$ cat src/rtl/control_unit.sv
// control_unit: fetch/decode sequencer for the ProtoCore 8-bit CPU.
// Optional single-step gating of FETCH: define CTRL_STEP_EN.
module control_unit (
  input  logic        clk,
  input  logic        rst,
  output logic [7:0]  instr_addr,
  input  logic [15:0] instr_data,
  output logic [7:0]  ram_addr,
  output logic [7:0]  ram_wdata,
  output logic        ram_we,
  input  logic [7:0]  read_a,
  input  logic [7:0]  read_b,
  input  logic        alu_zero,
  input  logic        alu_carry,
  output logic [2:0]  alu_opcode,
  output logic        write_alu,
  output logic        is_load,
  output logic        imm_flag,
  output logic        write_en,
  output logic [3:0]  write_addr,
  output logic [3:0]  ra_addr,
  output logic [3:0]  rb_addr,
  output logic [7:0]  imm_data,
  output logic        halted
`ifdef CTRL_STEP_EN
  ,
  input  logic        step
`endif
);
  typedef enum logic [1:0] {
    FETCH,
    EXEC,
    LOAD,
    HALT
  } state_t;

  localparam logic [3:0] OP_LI   = 4'h8;
  localparam logic [3:0] OP_LD   = 4'h9;
  localparam logic [3:0] OP_ST   = 4'hA;
  localparam logic [3:0] OP_JMP  = 4'hB;
  localparam logic [3:0] OP_BZ   = 4'hC;
  localparam logic [3:0] OP_BC   = 4'hD;
  localparam logic [3:0] OP_ADDI = 4'hE;
  localparam logic [3:0] OP_HALT = 4'hF;

  state_t     state;
  logic [7:0] pc;
  logic [7:0] ld_addr;
  logic [3:0] ir_rd;
  logic       zf;
  logic       cf;

  logic [3:0] op;
  logic [7:0] imm;
  logic [7:0] pc_inc;
  logic       go;
  logic       flag_op;

  assign op      = instr_data[15:12];
  assign imm     = instr_data[7:0];
  assign pc_inc  = pc + 8'd1;
  assign flag_op = !op[3] || (op == OP_ADDI);

`ifdef CTRL_STEP_EN
  assign go = step;
`else
  assign go = 1'b1;
`endif

  assign instr_addr = pc;
  assign halted     = (state == HALT);

  // Sequencer: state, PC, flags and the LD bookkeeping registers
  always_ff @(posedge clk or posedge rst) begin
    if (rst) begin
      state   <= FETCH;
      pc      <= 8'h00;
      ld_addr <= 8'h00;
      ir_rd   <= 4'h0;
      zf      <= 1'b0;
      cf      <= 1'b0;
    end else begin
      unique case (state)
        FETCH: begin
          if (go) state <= EXEC;
        end
        EXEC: begin
          ir_rd <= instr_data[11:8];
          if (flag_op) begin
            zf <= alu_zero;
            cf <= alu_carry;
          end
          case (op)
            OP_LD: begin
              ld_addr <= read_a;
              state   <= LOAD;
            end
            OP_JMP: begin
              pc    <= imm;
              state <= FETCH;
            end
            OP_BZ: begin
              pc    <= zf ? imm : pc_inc;
              state <= FETCH;
            end
            OP_BC: begin
              pc    <= cf ? imm : pc_inc;
              state <= FETCH;
            end
            OP_HALT: state <= HALT;
            default: begin
              pc    <= pc_inc;
              state <= FETCH;
            end
          endcase
        end
        LOAD: begin
          pc    <= pc_inc;
          state <= FETCH;
        end
        HALT: state <= HALT;
      endcase
    end
  end

  // Datapath/RAM controls: decoded straight from ROM data in EXEC
  always_comb begin
    ram_addr   = 8'h00;
    ram_wdata  = 8'h00;
    ram_we     = 1'b0;
    alu_opcode = 3'b000;
    write_alu  = 1'b0;
    is_load    = 1'b0;
    imm_flag   = 1'b0;
    write_en   = 1'b0;
    write_addr = 4'h0;
    ra_addr    = 4'h0;
    rb_addr    = 4'h0;
    imm_data   = 8'h00;
    unique case (state)
      EXEC: begin
        if (!op[3]) begin
          alu_opcode = op[2:0];
          write_alu  = 1'b1;
          write_en   = 1'b1;
          write_addr = instr_data[11:8];
          ra_addr    = instr_data[7:4];
          rb_addr    = instr_data[3:0];
        end else begin
          case (op)
            OP_LI: begin
              write_en   = 1'b1;
              write_addr = instr_data[11:8];
              imm_data   = imm;
            end
            OP_LD: begin
              ra_addr  = instr_data[7:4];
              ram_addr = read_a;
            end
            OP_ST: begin
              ra_addr   = instr_data[7:4];
              rb_addr   = instr_data[3:0];
              ram_addr  = read_a;
              ram_wdata = read_b;
              ram_we    = 1'b1;
            end
            OP_ADDI: begin
              ra_addr    = instr_data[11:8];
              write_addr = instr_data[11:8];
              imm_flag   = 1'b1;
              write_alu  = 1'b1;
              write_en   = 1'b1;
              imm_data   = imm;
            end
            default: ;
          endcase
        end
      end
      LOAD: begin
        is_load    = 1'b1;
        write_en   = 1'b1;
        write_addr = ir_rd;
        ram_addr   = ld_addr;
      end
      default: ;
    endcase
  end
endmodule
$ cat config.mk
export PLATFORM = asap7
export DESIGN_NAME = control_unit
export DESIGN_NICKNAME = d
export VERILOG_FILES = /design/src/rtl/control_unit.sv
export SDC_FILE = /design/constraint.sdc
export NUM_CORES = 1
export LEC_CHECK = 0
export BUFFER_PORTS_ARGS = -buffer_cell BUFx2_ASAP7_75t_R
export CAP_MARGIN = 10
export CORE_UTILIZATION = 49
export CORNER = WC
export CTS_BUF_LIST = BUFx16f_ASAP7_75t_R
export CTS_CLUSTER_DIAMETER = 40
export DETAILED_ROUTE_END_ITERATION = 8
export GPL_TIMING_DRIVEN = 0
export PLACE_DENSITY = 0.87
export SYNTH_ARGS = -nofsm -noshare
export SYNTH_HDL_FRONTEND = slang
export SYNTH_SLANG_ARGS = --single-unit
export TNS_END_PERCENT = 20
$ cat constraint.sdc
# times in ps, capacitances in fF
create_clock -name clk -period 1300 [get_ports clk]
set_input_delay 195 -clock clk [delete_from_list [all_inputs] [get_ports clk]]
set_output_delay 195 -clock clk [all_outputs]
set_load 10 [all_outputs]
After elaboration in Yosys (flattened, before gate mapping)

Index checks and enable logic that the tools add are counted.

Register bits: 24
Latch bits: 0
Memory bits (writable): 0
ROM bits: 0
Bits of input ports: 36
Output and inout port bits: 53
Word-level logic and storage cells: 67
Memories: 0

Add/subtract/negate cells: 1
Multipliers: 0
Div/mod/pow operators: 0
Magnitude comparators: 0
Equal/unequal tests: 12
Shift-type cells: 0
Mux-type cells: 38
Bitwise logic cells: 0
Reduce and logical (&&, ||, !) cells: 10

Operators by type and width:

| cell                                                             | number |
|---|---|
| 8-bit 2-to-1 mux                                                 | 10 |
| 4-bit == test (second input constant)                            | 8 |
| 8-bit one-hot mux with 2 select lines                            | 2 |
| 8-bit one-hot mux with 4 select lines                            | 1 |
| 4-bit 2-to-1 mux                                                 | 7 |
| 4-bit one-hot mux with 2 select lines                            | 2 |
| 1-bit 2-to-1 mux                                                 | 11 |
| 8-bit by 1-bit adder with 8-bit output (second input constant)   | 1 |
| 2-bit one-hot mux with 4 select lines                            | 1 |
| 3-bit 2-to-1 mux                                                 | 2 |
| 2-bit AND reduction                                              | 3 |
| 2-bit OR reduction                                               | 3 |
| 2-bit == test (second input constant)                            | 2 |
| 2-bit one-hot mux with 2 select lines                            | 1 |
| 2-bit by 1-bit == test with 1-bit output (second input constant) | 1 |
| 2-bit zero test                                                  | 1 |
| 2-bit inequality test (second input constant)                    | 1 |
| 1-bit one-hot mux with 2 select lines                            | 1 |
| 2-bit nonzero test                                               | 1 |
| 1-bit zero test                                                  | 1 |
| 1-bit logical OR                                                 | 1 |

Depth between registers and ports, before layout

Gate-level depths: netlist of run 1.

Word-level depth: 5
Depth in mapped cells: 9
Gate-level depth less buffers: 5

Worst setup path before layout of run 1

No wires, ideal clock.

Path type: input to output
From: in instr_data[13]
To: out ram_addr[0]
Arrival time: 463.7 ps
Required time: 1,105.0 ps
Path slack: 641.3 ps
Cell stages on the path: 5
Buffers on the path: 2
Cells stage by stage: BUFx2 -> XOR2x2 -> AND4x1 -> AO32x1 -> BUFx2

Word-level cells in the longest chain between the ends: 5
Elaborated cells between the ends (all ways): 6

RTL lines:

| item                                    | line | source |
|---|---|---|
| from (decl)                             | 7    | `input logic [15:0] instr_data,` |
| 4-bit == test                           | 150  | `case (op)` |
| 2-bit OR reduction (no line) *          | -    |  |
| 8-bit 2-to-1 mux *                      | 150  |  |
| 8-bit 2-to-1 mux *                      | 142  | `if (!op[3]) begin` |
| 8-bit one-hot mux with 2 select lines * | 140  | `unique case (state)` |
| to (decl)                               | 8    | `output logic [7:0] ram_addr,` |

Mark *: on every way between the ends. The rest lies on a longest branch, timed or not.

Worst setup path in the final report of run 1

From: in instr_data[12]
To: out write_addr[1]

Word-level cells in the longest chain between the ends: 5
Elaborated cells between the ends (all ways): 6

RTL lines:

| item                                    | line | source |
|---|---|---|
| 4-bit == test                           | 150  |  |
| 2-bit OR reduction (no line) *          | -    |  |
| 4-bit 2-to-1 mux *                      | 150  |  |
| 4-bit 2-to-1 mux *                      | 142  |  |
| 4-bit one-hot mux with 2 select lines * | 140  |  |
| to (decl)                               | 20   | `output logic [3:0] write_addr,` |

Marked as above.

==> qor.txt, run 1 <==
Total detailed-routing wirelength - 727 µm
Number of global-route vias before repair - 2477
Antenna diode instance count - 0
Final antenna-violating net count - 0
Worst clock skew on the final layout - 1.95 ps
Critical path start-end classification - primary input to output pin
Number of maximum-capacitance violations - 0
Avg Cell Area, Syn - 0.121 µm²
Core utilization of the finished layout - 70.2%
Synthesis warning total - 1
Combinational family with the most area after synthesis - simple AND/OR/NAND/NOR gates
Area of the die - 92.4 µm²
Synthesized instance count - 234
Req. time, crit path - 1105 ps
Detailed router's first-iteration violation count - 63
Post-CTS clock slew at the launch and capture registers of the worst setup and hold paths - 16 ps
Kind of path behind the tightest hold check - register to register
Area of the multi-input gates - 15.2 µm²
Worst-Margin Slew - 146 ps
Post-CTS Setup Repair Bufs - 0
Max FO, Critical Path - 10
Cell Area, Synth - 28.4 µm²
Worst IR drop on VDD - 1.09 mV
Unique masters post-synth - 30
Final number of setup-violating endpoints - 0
Die width - 9.61 µm
Total negative slack - 0 ps
Crit path arrival time - 570 ps
Result of the run - finished clean
Maximum number of pins on one net before global-route repair - 14
Area share of fa/ha/maj cells after synthesis - 0%
Drt via density - 6.50
Post-route fraction of the period consumed by the critical path - 58.8%
Synth area leader - DFFASRHQNx1
Area share of the leading cell type in the synthesized netlist - 32.0%
Static leakage - 495 nW
Total of hold buffers inserted after clock tree synthesis - 0
Growth of design area from synthesis to finish - 36.3%
Register bit count reported by yosys - 24
IO Count - 89
Post-CTS Resized - 0
Post-layout min period - 765 ps
HPWL Detailed - 576 µm
Endpoints failing hold - 0
WL M3 - 350 µm
GP Congestion - 0.551
Via count - 2633
Post-synthesis sequential area ratio - 32.0%
Placement row count - 27
Share of the synthesized area in compound gates (AO/OA/AOI/OAI) - 23.9%
Ratio of total power to cell area - 3900 nW/µm²
Synth area leaders - DFFASRHQNx1, AND2x2, AO32x1
Ratio of cells with drive above 1 in the final layout - 54.4%
Relative slew slack - 54.4%
Peak clock frequency supported by timing - 1.31 GHz
GRT Overall Usage - 9.94%
Effective utilization at floorplan - 51.5%
Mean routed wirelength per cell - 1.80 µm
Chip Height - 9.61 µm
TritonCTS clock tree - built
Cts bufs inserted - 3
Category of the worst setup path launch point - primary input
Detailed-router iteration count before antenna repair - 4
RSZ-0062 raised after global routing - no
Residual DRC count - 0
Area fraction in and, or, nand and nor cells after synthesis - 28.4%
Clock net sink count - 24
Routed length on M4 - 92 µm
Crit path setup slack, layout - 535 ps
Total congestion overflow - 0
Count of input and output buffers - 88
Wire length of the first global-routing pass - 1150 µm
FILL cells - 297
Core area - 55.1 µm²
Final Net Count - 388
Number of levels in the clock H-tree - 1
Worst slack at placement - 540 ps
Setup crit end kind - output pin
Root buffer cell - BUFx16f
Sum of routed wire segments on M2 - 235 µm
Parity-gate share of the synthesized area counting xor and xnor cells - 1.13%
Seq. cell area - 9.10 µm²
Skew-Pair Late Insertion Delay - 51 ps
Slew Limit Fails - 0
Largest buffer count on any clock path - 2
==> cell usage in the layout (no fill, tap or decap) <==
master	n
BUFx2	111
AND2x2	31
INVx1	29
DFFASRHQNx1	24
TIEHIx1	24
OA21x2	18
AO32x1	16
AO21x1	15
NAND2x1	14
OR3x1	11
AND3x1	8
BUFx6f	7
AND4x1	5
NOR2x1	5
BUFx3	4
OA211x2	4
OR4x1	3
AO221x1	3
BUFx16f	3
OR5x1	2
INVx2	2
AND5x2	2
OR2x2	2
XNOR2x2	1
AO211x2	1
OR2x4	1
OA31x2	1
AO31x2	1
AOI211x1	1
OR4x2	1
XOR2x2	1
==> cell type report <==
class,instances,area share (%)
multi-input cells,147,39.2
flip-flops and latches,24,23.5
repair buffers,90,17.3
plain buffers,32,7.12
well taps,54,4.07
inverters,30,3.43
tie cells,24,2.71
clock buffers,3,2.49
clock inverters,1,0.151
==> synth_stat cells (all sizes together) <==
master and number:
OR3 11, OR4 4, OA21 18, OA31 1, AO32 16, AND3 8
AND2 31, OR5 2, DFFASRHQN 24, OA211 4, TIEHI 1, XNOR2 1
OR2 3, INV 30, BUF 32, AND4 5, NAND2 14, NOR2 5
XOR2 1, AO21 15, AO211 1, AOI211 1, AO221 3, AO31 1
AND5 2
==> kinds of logic (layout without fill, tap and decap cells) <==
family / after synthesis / after routing
buf+inv: 62 / 156
xor+xnor: 2 / 2
simple gates: 85 / 85
other cells: 1 / 24
compound gates: 60 / 60
flops: 24 / 24
==> critical path, cell delays in order <==
cell and delay, ps:
BUFx2 37, INVx1 58, AND4x1 60, BUFx2 48, OR2x2 46, AO32x1 40
BUFx2 27, BUFx2 56
==> metrics by stage <==
| step | cells | total power [mW] | area [µm²] | hold WS (ps) |
|---|---|---|---|---|
| detailed placement | 401 | 0.131 | 37.7 | 103 |
| CTS | 405 | 0.151 | 38.7 | 104 |
| finish | 405 | 0.151 | 38.7 | 104 |
| global route | 405 | 0.155 | 38.7 | 106 |
| global placement | 399 | 0.130 | 37.4 | 102 |
| floorplan | 257 | 0.115 | 29.4 | 100 |
==> state kept, by name, summed over array words and instances (netlist names) <==
register	cells
instr_addr	8
ir_rd	4
ld_addr	8
zf	1
state	2
cf	1
==> path summary, 6_finish.rpt <==
check	depth (start not counted)	start	endpoint	slack [ps]
min reg2reg	2	ld_addr[7]	ld_addr[7]	104
min	2	ld_addr[7]	ld_addr[7]	104
max	8	instr_data[12]	write_addr[1]	535
min in group asynchronous	2	rst	ld_addr[5]	180
max in group asynchronous	4	rst	instr_addr[2]	993
max reg2reg	7	state[0]	ld_addr[1]	857
==> power by group <==
| group | internal, mW | switching (mW) | total (mW) |
|---|---|---|---|
| Sequential | 0.0291 | 0.00655 | 0.0357 |
| Combinational | 0.0379 | 0.0579 | 0.0963 |
| Clock | 0.0127 | 0.00631 | 0.0190 |
==> per-layer routing <==
metal / up-vias / part of all wire, % / GRT usage [%]
M1: 1003 / - / -
M2: 1337 / 32 / 21.6
M3: 233 / 48 / 20.1
M4: 60 / 13 / 2.51
M5: 0 / 6.6 / 4.14
M6: 0 / 0 / 0
M7: - / 0 / 0
(Power assumes the default switching activity.)
==> run 2: changes to the inputs <==
- CORE_UTILIZATION: 49 -> 45
- PLACE_DENSITY: 0.87 -> 0.85
- clock period: 1300 -> 675 ps (I/O delays scaled with it)
==> run 2 against run 1 <==
  * Sequential cell count is the same
  * Largest power group unchanged
  * Routed wire length shrank 6.5%
  * Sequential share of layout area shrank 0.071 points
==> qor.txt, run 2 (synthesized netlist as in run 1, its figures left out) <==
Result of the run - finished clean (unchanged)
Clock net sink count - 24 (unchanged)
Top cell family by delay on the critical path - buffers and inverters (unchanged)
Critical path start-end classification - register to output pin (was primary input to output pin)
Path depth of the worst reg2reg path - 7 (unchanged)
Maximum number of pins on one net before global-route repair - 14 (unchanged)
Crit path arrival time - 521 ps (was 570 ps)
Core utilization of the finished layout - 62.9% (was 70.2%)
Worst clock skew on the final layout - 2.01 ps (was 1.95 ps)
Root buffer cell - BUFx16f (unchanged)
Req. time, crit path - 574 ps (was 1105 ps)
Post-CTS clock slew at the launch and capture registers of the worst setup and hold paths - 17 ps (was 16 ps)
Core area - 61.7 µm² (was 55.1 µm²)
Buf+Inv Stages, Crit Path - 4 (was 5)
RSZ-0062 raised after global routing - no (unchanged)
Slew Limit Fails - 0 (unchanged)
GRT Overall Usage - 8.33% (was 9.94%)
Min Hold Slack - 68.6 ps (was 104 ps)
Via count - 2591 (was 2633)
Post-layout min period - 622 ps
Antenna diode instance count - 0 (unchanged)
Endpoint of the most critical register-to-register path - ld_addr[2] (was ld_addr[1])
Total negative slack - 0 ps (unchanged)
Reg-to-Reg Start - state[0] (unchanged)
Placement row count - 29 (was 27)
Effective utilization at floorplan - 46.0% (was 51.5%)
Final Net Count - 388 (unchanged)
Chip Height - 9.94 µm (was 9.61 µm)
Crit-path slowest cell - DFFASRHQNx1 (was AND4x1)
Dominant cell type by count on the critical path - BUFx2 (unchanged)
Number of global-route vias before repair - 2517 (was 2477)
Cells traversed along the worst timing path - INVx1, AND2x2, AND4x1, BUFx2, OR2x2, AO32x1, BUFx2, BUFx2 (was BUFx2, INVx1, AND4x1, BUFx2, OR2x2, AO32x1, BUFx2, BUFx2)
Mean routed wirelength per cell - 1.66 µm (was 1.80 µm)
Wire length of the first global-routing pass - 1090 µm (was 1150 µm)
Final number of setup-violating endpoints - 0 (unchanged)
Worst slack at placement - 100 ps (was 540 ps)
Total congestion overflow - 0 (unchanged)
Category of the worst setup path launch point - register (was primary input)
Drt via density - 6.33 (was 6.50)
Endpoints failing hold - 0 (unchanged)
Detailed router's first-iteration violation count - 99 (was 63)
Residual DRC count - 0 (unchanged)
Commonest cells after routing, fill and taps aside - BUFx2, AND2x2, INVx1 (unchanged)
HPWL Detailed - 554 µm (was 576 µm)
Area of the die - 98.9 µm² (was 92.4 µm²)
Die width - 9.94 µm (was 9.61 µm)
Skew-Pair Late Insertion Delay - 50 ps (was 51 ps)
Worst-Margin Slew - 114 ps (was 146 ps)
Max FO, Critical Path - 10 (unchanged)
Peak clock frequency supported by timing - 1.61 GHz
Detailed-router iteration count before antenna repair - 4 (unchanged)
Largest buffer count on any clock path - 2 (unchanged)
Most common cell after layout, fill and taps aside - BUFx2 (unchanged)
Number of maximum-capacitance violations - 0 (unchanged)
Ratio of cells with drive above 1 in the final layout - 54.4% (unchanged)
Growth of design area from synthesis to finish - 36.7% (was 36.3%)
IO Count - 89 (unchanged)
Total of hold buffers inserted after clock tree synthesis - 0 (unchanged)
Number of levels in the clock H-tree - 1 (unchanged)
CP peak stage delay - 102 ps (was 60 ps)
Kind of path behind the tightest hold check - primary input to async pin (was register to register)
Total detailed-routing wirelength - 680 µm (was 727 µm)
Relative slew slack - 64.3% (was 54.4%)
Final antenna-violating net count - 0 (unchanged)
Post-CTS Resized - 0 (unchanged)
Setup crit end kind - output pin (unchanged)
Crit path setup slack, layout - 52.7 ps (was 535 ps)
Ratio of total power to cell area - 7430 nW/µm² (was 3900 nW/µm²)
Post-CTS Setup Repair Bufs - 0 (unchanged)
Static leakage - 495 nW (unchanged)
Post-route fraction of the period consumed by the critical path - 92.2%
Count of input and output buffers - 88 (unchanged)
Setup slack of the most critical reg-to-reg path - 230 ps (was 857 ps)
GP Congestion - 0.563 (was 0.551)
Worst IR drop on VDD - 1.90 mV (was 1.09 mV)
TritonCTS clock tree - built (unchanged)
Cts bufs inserted - 3 (unchanged)
==> run 2: layout make-up <==
class                   count  area (µm²)
fillers                   345        22.9
multi-input cells         147        15.2
flip-flops and latches     24        9.10
repair buffers             90        6.71
plain buffers              32        2.76
well taps                  58        1.69
inverters                  30        1.33
tie cells                  24        1.05
clock buffers               3       0.962
clock inverters             1      0.0583
==> run 2: per-stage QoR <==
step,std cells,total power [mW],area (µm²)
floorplan,257,0.220,29.4
global placement,403,0.250,37.5
detailed placement,405,0.252,37.8
CTS,409,0.288,38.8
global route,409,0.297,38.8
finish,409,0.289,38.8
==> run 2: how the worst max path moves through the flow <==
stage	startpoint	end	depth (start not counted)
after floorplan	state[0]	ram_wdata[0]	5
after global placement	instr_data[12]	write_addr[3]	8
after detailed placement	instr_data[12]	write_addr[2]	8
after CTS	state[0]	write_addr[2]	8
after global routing	state[0]	write_addr[2]	8
final	state[0]	write_addr[2]	8
==> run 2: routing by layer <==
metal	track usage, %	wire (µm)
M7	0	0
M6	0	0
M5	3.28	43
M4	2.65	82
M3	17.2	330
M2	17.4	224
==> run 2: worst register-to-register path: cells and delay by family (launching register included) <==
kind	cells	stage delay, ps
AO/OA/AOI/OAI	1	35
buffers and inverters	3	155
flip-flops	1	102
AND/OR/NAND/NOR	3	124
==> run 2: report_power, final <==
part / switching (mW) / internal, mW
Sequential: 0.0124 / 0.0560
Combinational: 0.110 / 0.0730
Clock: 0.0119 / 0.0244
==> run 3: changes to the inputs <==
- CORE_UTILIZATION: 45 -> 54
- PLACE_DENSITY: 0.85 -> 0.94
- clock period: 675 -> 750 ps (I/O delays scaled with it)
==> run 3 against run 2 <==
  * Worst hold slack improved by 18 ps
  * Routed wire length rose by 5.6%
  * Clock power fell by 9.6%
  * Global-route usage rose by 1.8 points
  * Die area fell by 13%
  * Count of clock-buffer cells in the layout did not move
  * Utilization rose by 14 points
  * First-iteration DRC count fell by 58%
  * Sequential cell count did not move
  * Clock skew barely moved
  * Critical path depth did not move
  * Worst setup slack improved by 66 ps
==> qor.txt, run 3 (synthesized netlist as in run 1, its figures left out) <==
Crit path setup slack, layout - 118 ps (was 52.7 ps)
Maximum number of pins on one net before global-route repair - 14 (unchanged)
Final number of setup-violating endpoints - 0 (unchanged)
Peak clock frequency supported by timing - 1.58 GHz
Number of global-route vias before repair - 2478 (was 2517)
Ratio of total power to cell area - 6750 nW/µm² (was 7430 nW/µm²)
Clock net sink count - 24 (unchanged)
Chip Height - 9.25 µm (was 9.94 µm)
Cts bufs inserted - 3 (unchanged)
Growth of design area from synthesis to finish - 36.1% (was 36.7%)
WP depth - 8 (unchanged)
Detailed-router iteration count before antenna repair - 4 (unchanged)
Slew Limit Fails - 0 (unchanged)
Setup crit end kind - output pin (unchanged)
Critical path start-end classification - register to output pin (unchanged)
Relative slew slack - 64.4% (was 64.3%)
Final Net Count - 388 (unchanged)
Endpoints failing hold - 0 (unchanged)
Endpoint of the most critical register-to-register path - ld_addr[1] (was ld_addr[2])
Post-CTS clock slew at the launch and capture registers of the worst setup and hold paths - 16 ps (was 17 ps)
Area of the die - 85.6 µm² (was 98.9 µm²)
Dominant cell type by count on the critical path - BUFx2 (unchanged)
Crit path arrival time - 519 ps (was 521 ps)
Wire length of the first global-routing pass - 1130 µm (was 1090 µm)
HPWL Detailed - 582 µm (was 554 µm)
Ratio of cells with drive above 1 in the final layout - 54.4% (unchanged)
Cells traversed along the worst timing path - INVx1, AND2x2, AND4x1, BUFx2, OR2x2, AO32x1, BUFx2, BUFx2 (unchanged)
Category of the worst setup path launch point - register (unchanged)
Post-CTS Resized - 0 (unchanged)
Top cell family by delay on the critical path - buffers and inverters (unchanged)
IO Count - 89 (unchanged)
Largest buffer count on any clock path - 2 (unchanged)
Total of hold buffers inserted after clock tree synthesis - 0 (unchanged)
Placement row count - 26 (was 29)
Via count - 2695 (was 2591)
Buf+Inv Stages, Crit Path - 4 (unchanged)
Core area - 50.4 µm² (was 61.7 µm²)
Antenna diode instance count - 0 (unchanged)
Setup slack of the most critical reg-to-reg path - 292 ps (was 230 ps)
Post-route fraction of the period consumed by the critical path - 84.2%
TritonCTS clock tree - built (unchanged)
Effective utilization at floorplan - 56.3% (was 46.0%)
RSZ-0062 raised after global routing - no (unchanged)
Total power consumption of the routed design - 0.261 mW (was 0.289 mW)
Skew-Pair Late Insertion Delay - 51 ps (was 50 ps)
Post-route insts no fill - 403 (was 409)
Post-Layout Inst Area - 38.7 µm² (was 38.8 µm²)
Post-detailed-placement cell area - 37.6 µm² (was 37.8 µm²)
Min Hold Slack - 86.9 ps (was 68.6 ps)
CP peak stage delay - 102 ps (about the same)
Kind of path behind the tightest hold check - primary input to async pin (unchanged)
Result of the run - finished clean (unchanged)
Path depth of the worst reg2reg path - 7 (unchanged)
FILL cells - 268 (was 345)
Crit-path slowest cell - DFFASRHQNx1 (unchanged)
Req. time, crit path - 638 ps (was 574 ps)
WL M3 - 360 µm (was 330 µm)
Final antenna-violating net count - 0 (unchanged)
Mean routed wirelength per cell - 1.78 µm (was 1.66 µm)
Total detailed-routing wirelength - 718 µm (was 680 µm)
Endpoint of the worst setup timing path - write_addr[0] (was write_addr[2])
Worst clock skew on the final layout - 2.03 ps (was 2.01 ps)
GRT Overall Usage - 10.1% (was 8.33%)
Sum of routed wire segments on M2 - 227 µm (was 224 µm)
CP Launch Point - state[0] (unchanged)
Total instance count after detailed placement - 399 (was 405)
Die width - 9.25 µm (was 9.94 µm)
Routed length on M4 - 89 µm (was 82 µm)
Detailed router's first-iteration violation count - 42 (was 99)
Count of input and output buffers - 88 (unchanged)
Post-CTS Setup Repair Bufs - 0 (unchanged)
Drt via density - 6.69 (was 6.33)
Number of maximum-capacitance violations - 0 (unchanged)
Worst IR drop on VDD - 2.24 mV (was 1.90 mV)
Reg-to-Reg Start - state[0] (unchanged)
Total congestion overflow - 0 (unchanged)
Worst-Margin Slew - 114 ps (about the same)
Static leakage - 495 nW (unchanged)
Commonest cells after routing, fill and taps aside - BUFx2, AND2x2, INVx1 (unchanged)
Root buffer cell - BUFx16f (unchanged)
Core utilization of the finished layout - 76.7% (was 62.9%)
Number of levels in the clock H-tree - 1 (unchanged)
Total negative slack - 0 ps (unchanged)
Max FO, Critical Path - 10 (unchanged)
Worst slack at placement - 156 ps (was 100 ps)
GP Congestion - 0.527 (was 0.563)
Post-layout min period - 632 ps
Residual DRC count - 0 (unchanged)
Most common cell after layout, fill and taps aside - BUFx2 (unchanged)
## run 3: cell counts in the layout (fill, tap and decap cells not counted)
No cell type changed its count.
## run 3: worst min path at each step
stage / end / slack (ps)
final: ir_rd[3] / 87
after global routing: ld_addr[3] / 89
after CTS: ir_rd[3] / 88
after detailed placement: ld_addr[5] / 104
after global placement: ld_addr[1] / 102
after floorplan: ld_addr[0] / 100
## run 3: final cells by class
class	instances	area, µm²	area share [%]
clock inverter	1	0.0583	0.151
tap	52	1.52	3.92
tie	24	1.05	2.72
timing repair buffer	90	6.71	17.4
buffer	32	2.76	7.13
multi-input combinational	147	15.2	39.3
inverter	30	1.33	3.43
sequential	24	9.10	23.5
clock buffer	3	0.962	2.49
## run 3: metal layers
metal  part of all wire [%]  GRT usage [%]
M7                        0              0
M6                        0              0
M5                      5.7           3.65
M4                       12           2.22
M3                       50           21.3
M2                       32           21.9
## run 3: power by group
group	switching [mW]	internal (mW)	leakage, nW
combinational	0.100	0.0657	413
sequential	0.0114	0.0504	60.5
clock	0.0109	0.0219	21.9
total	0.122	0.138	495
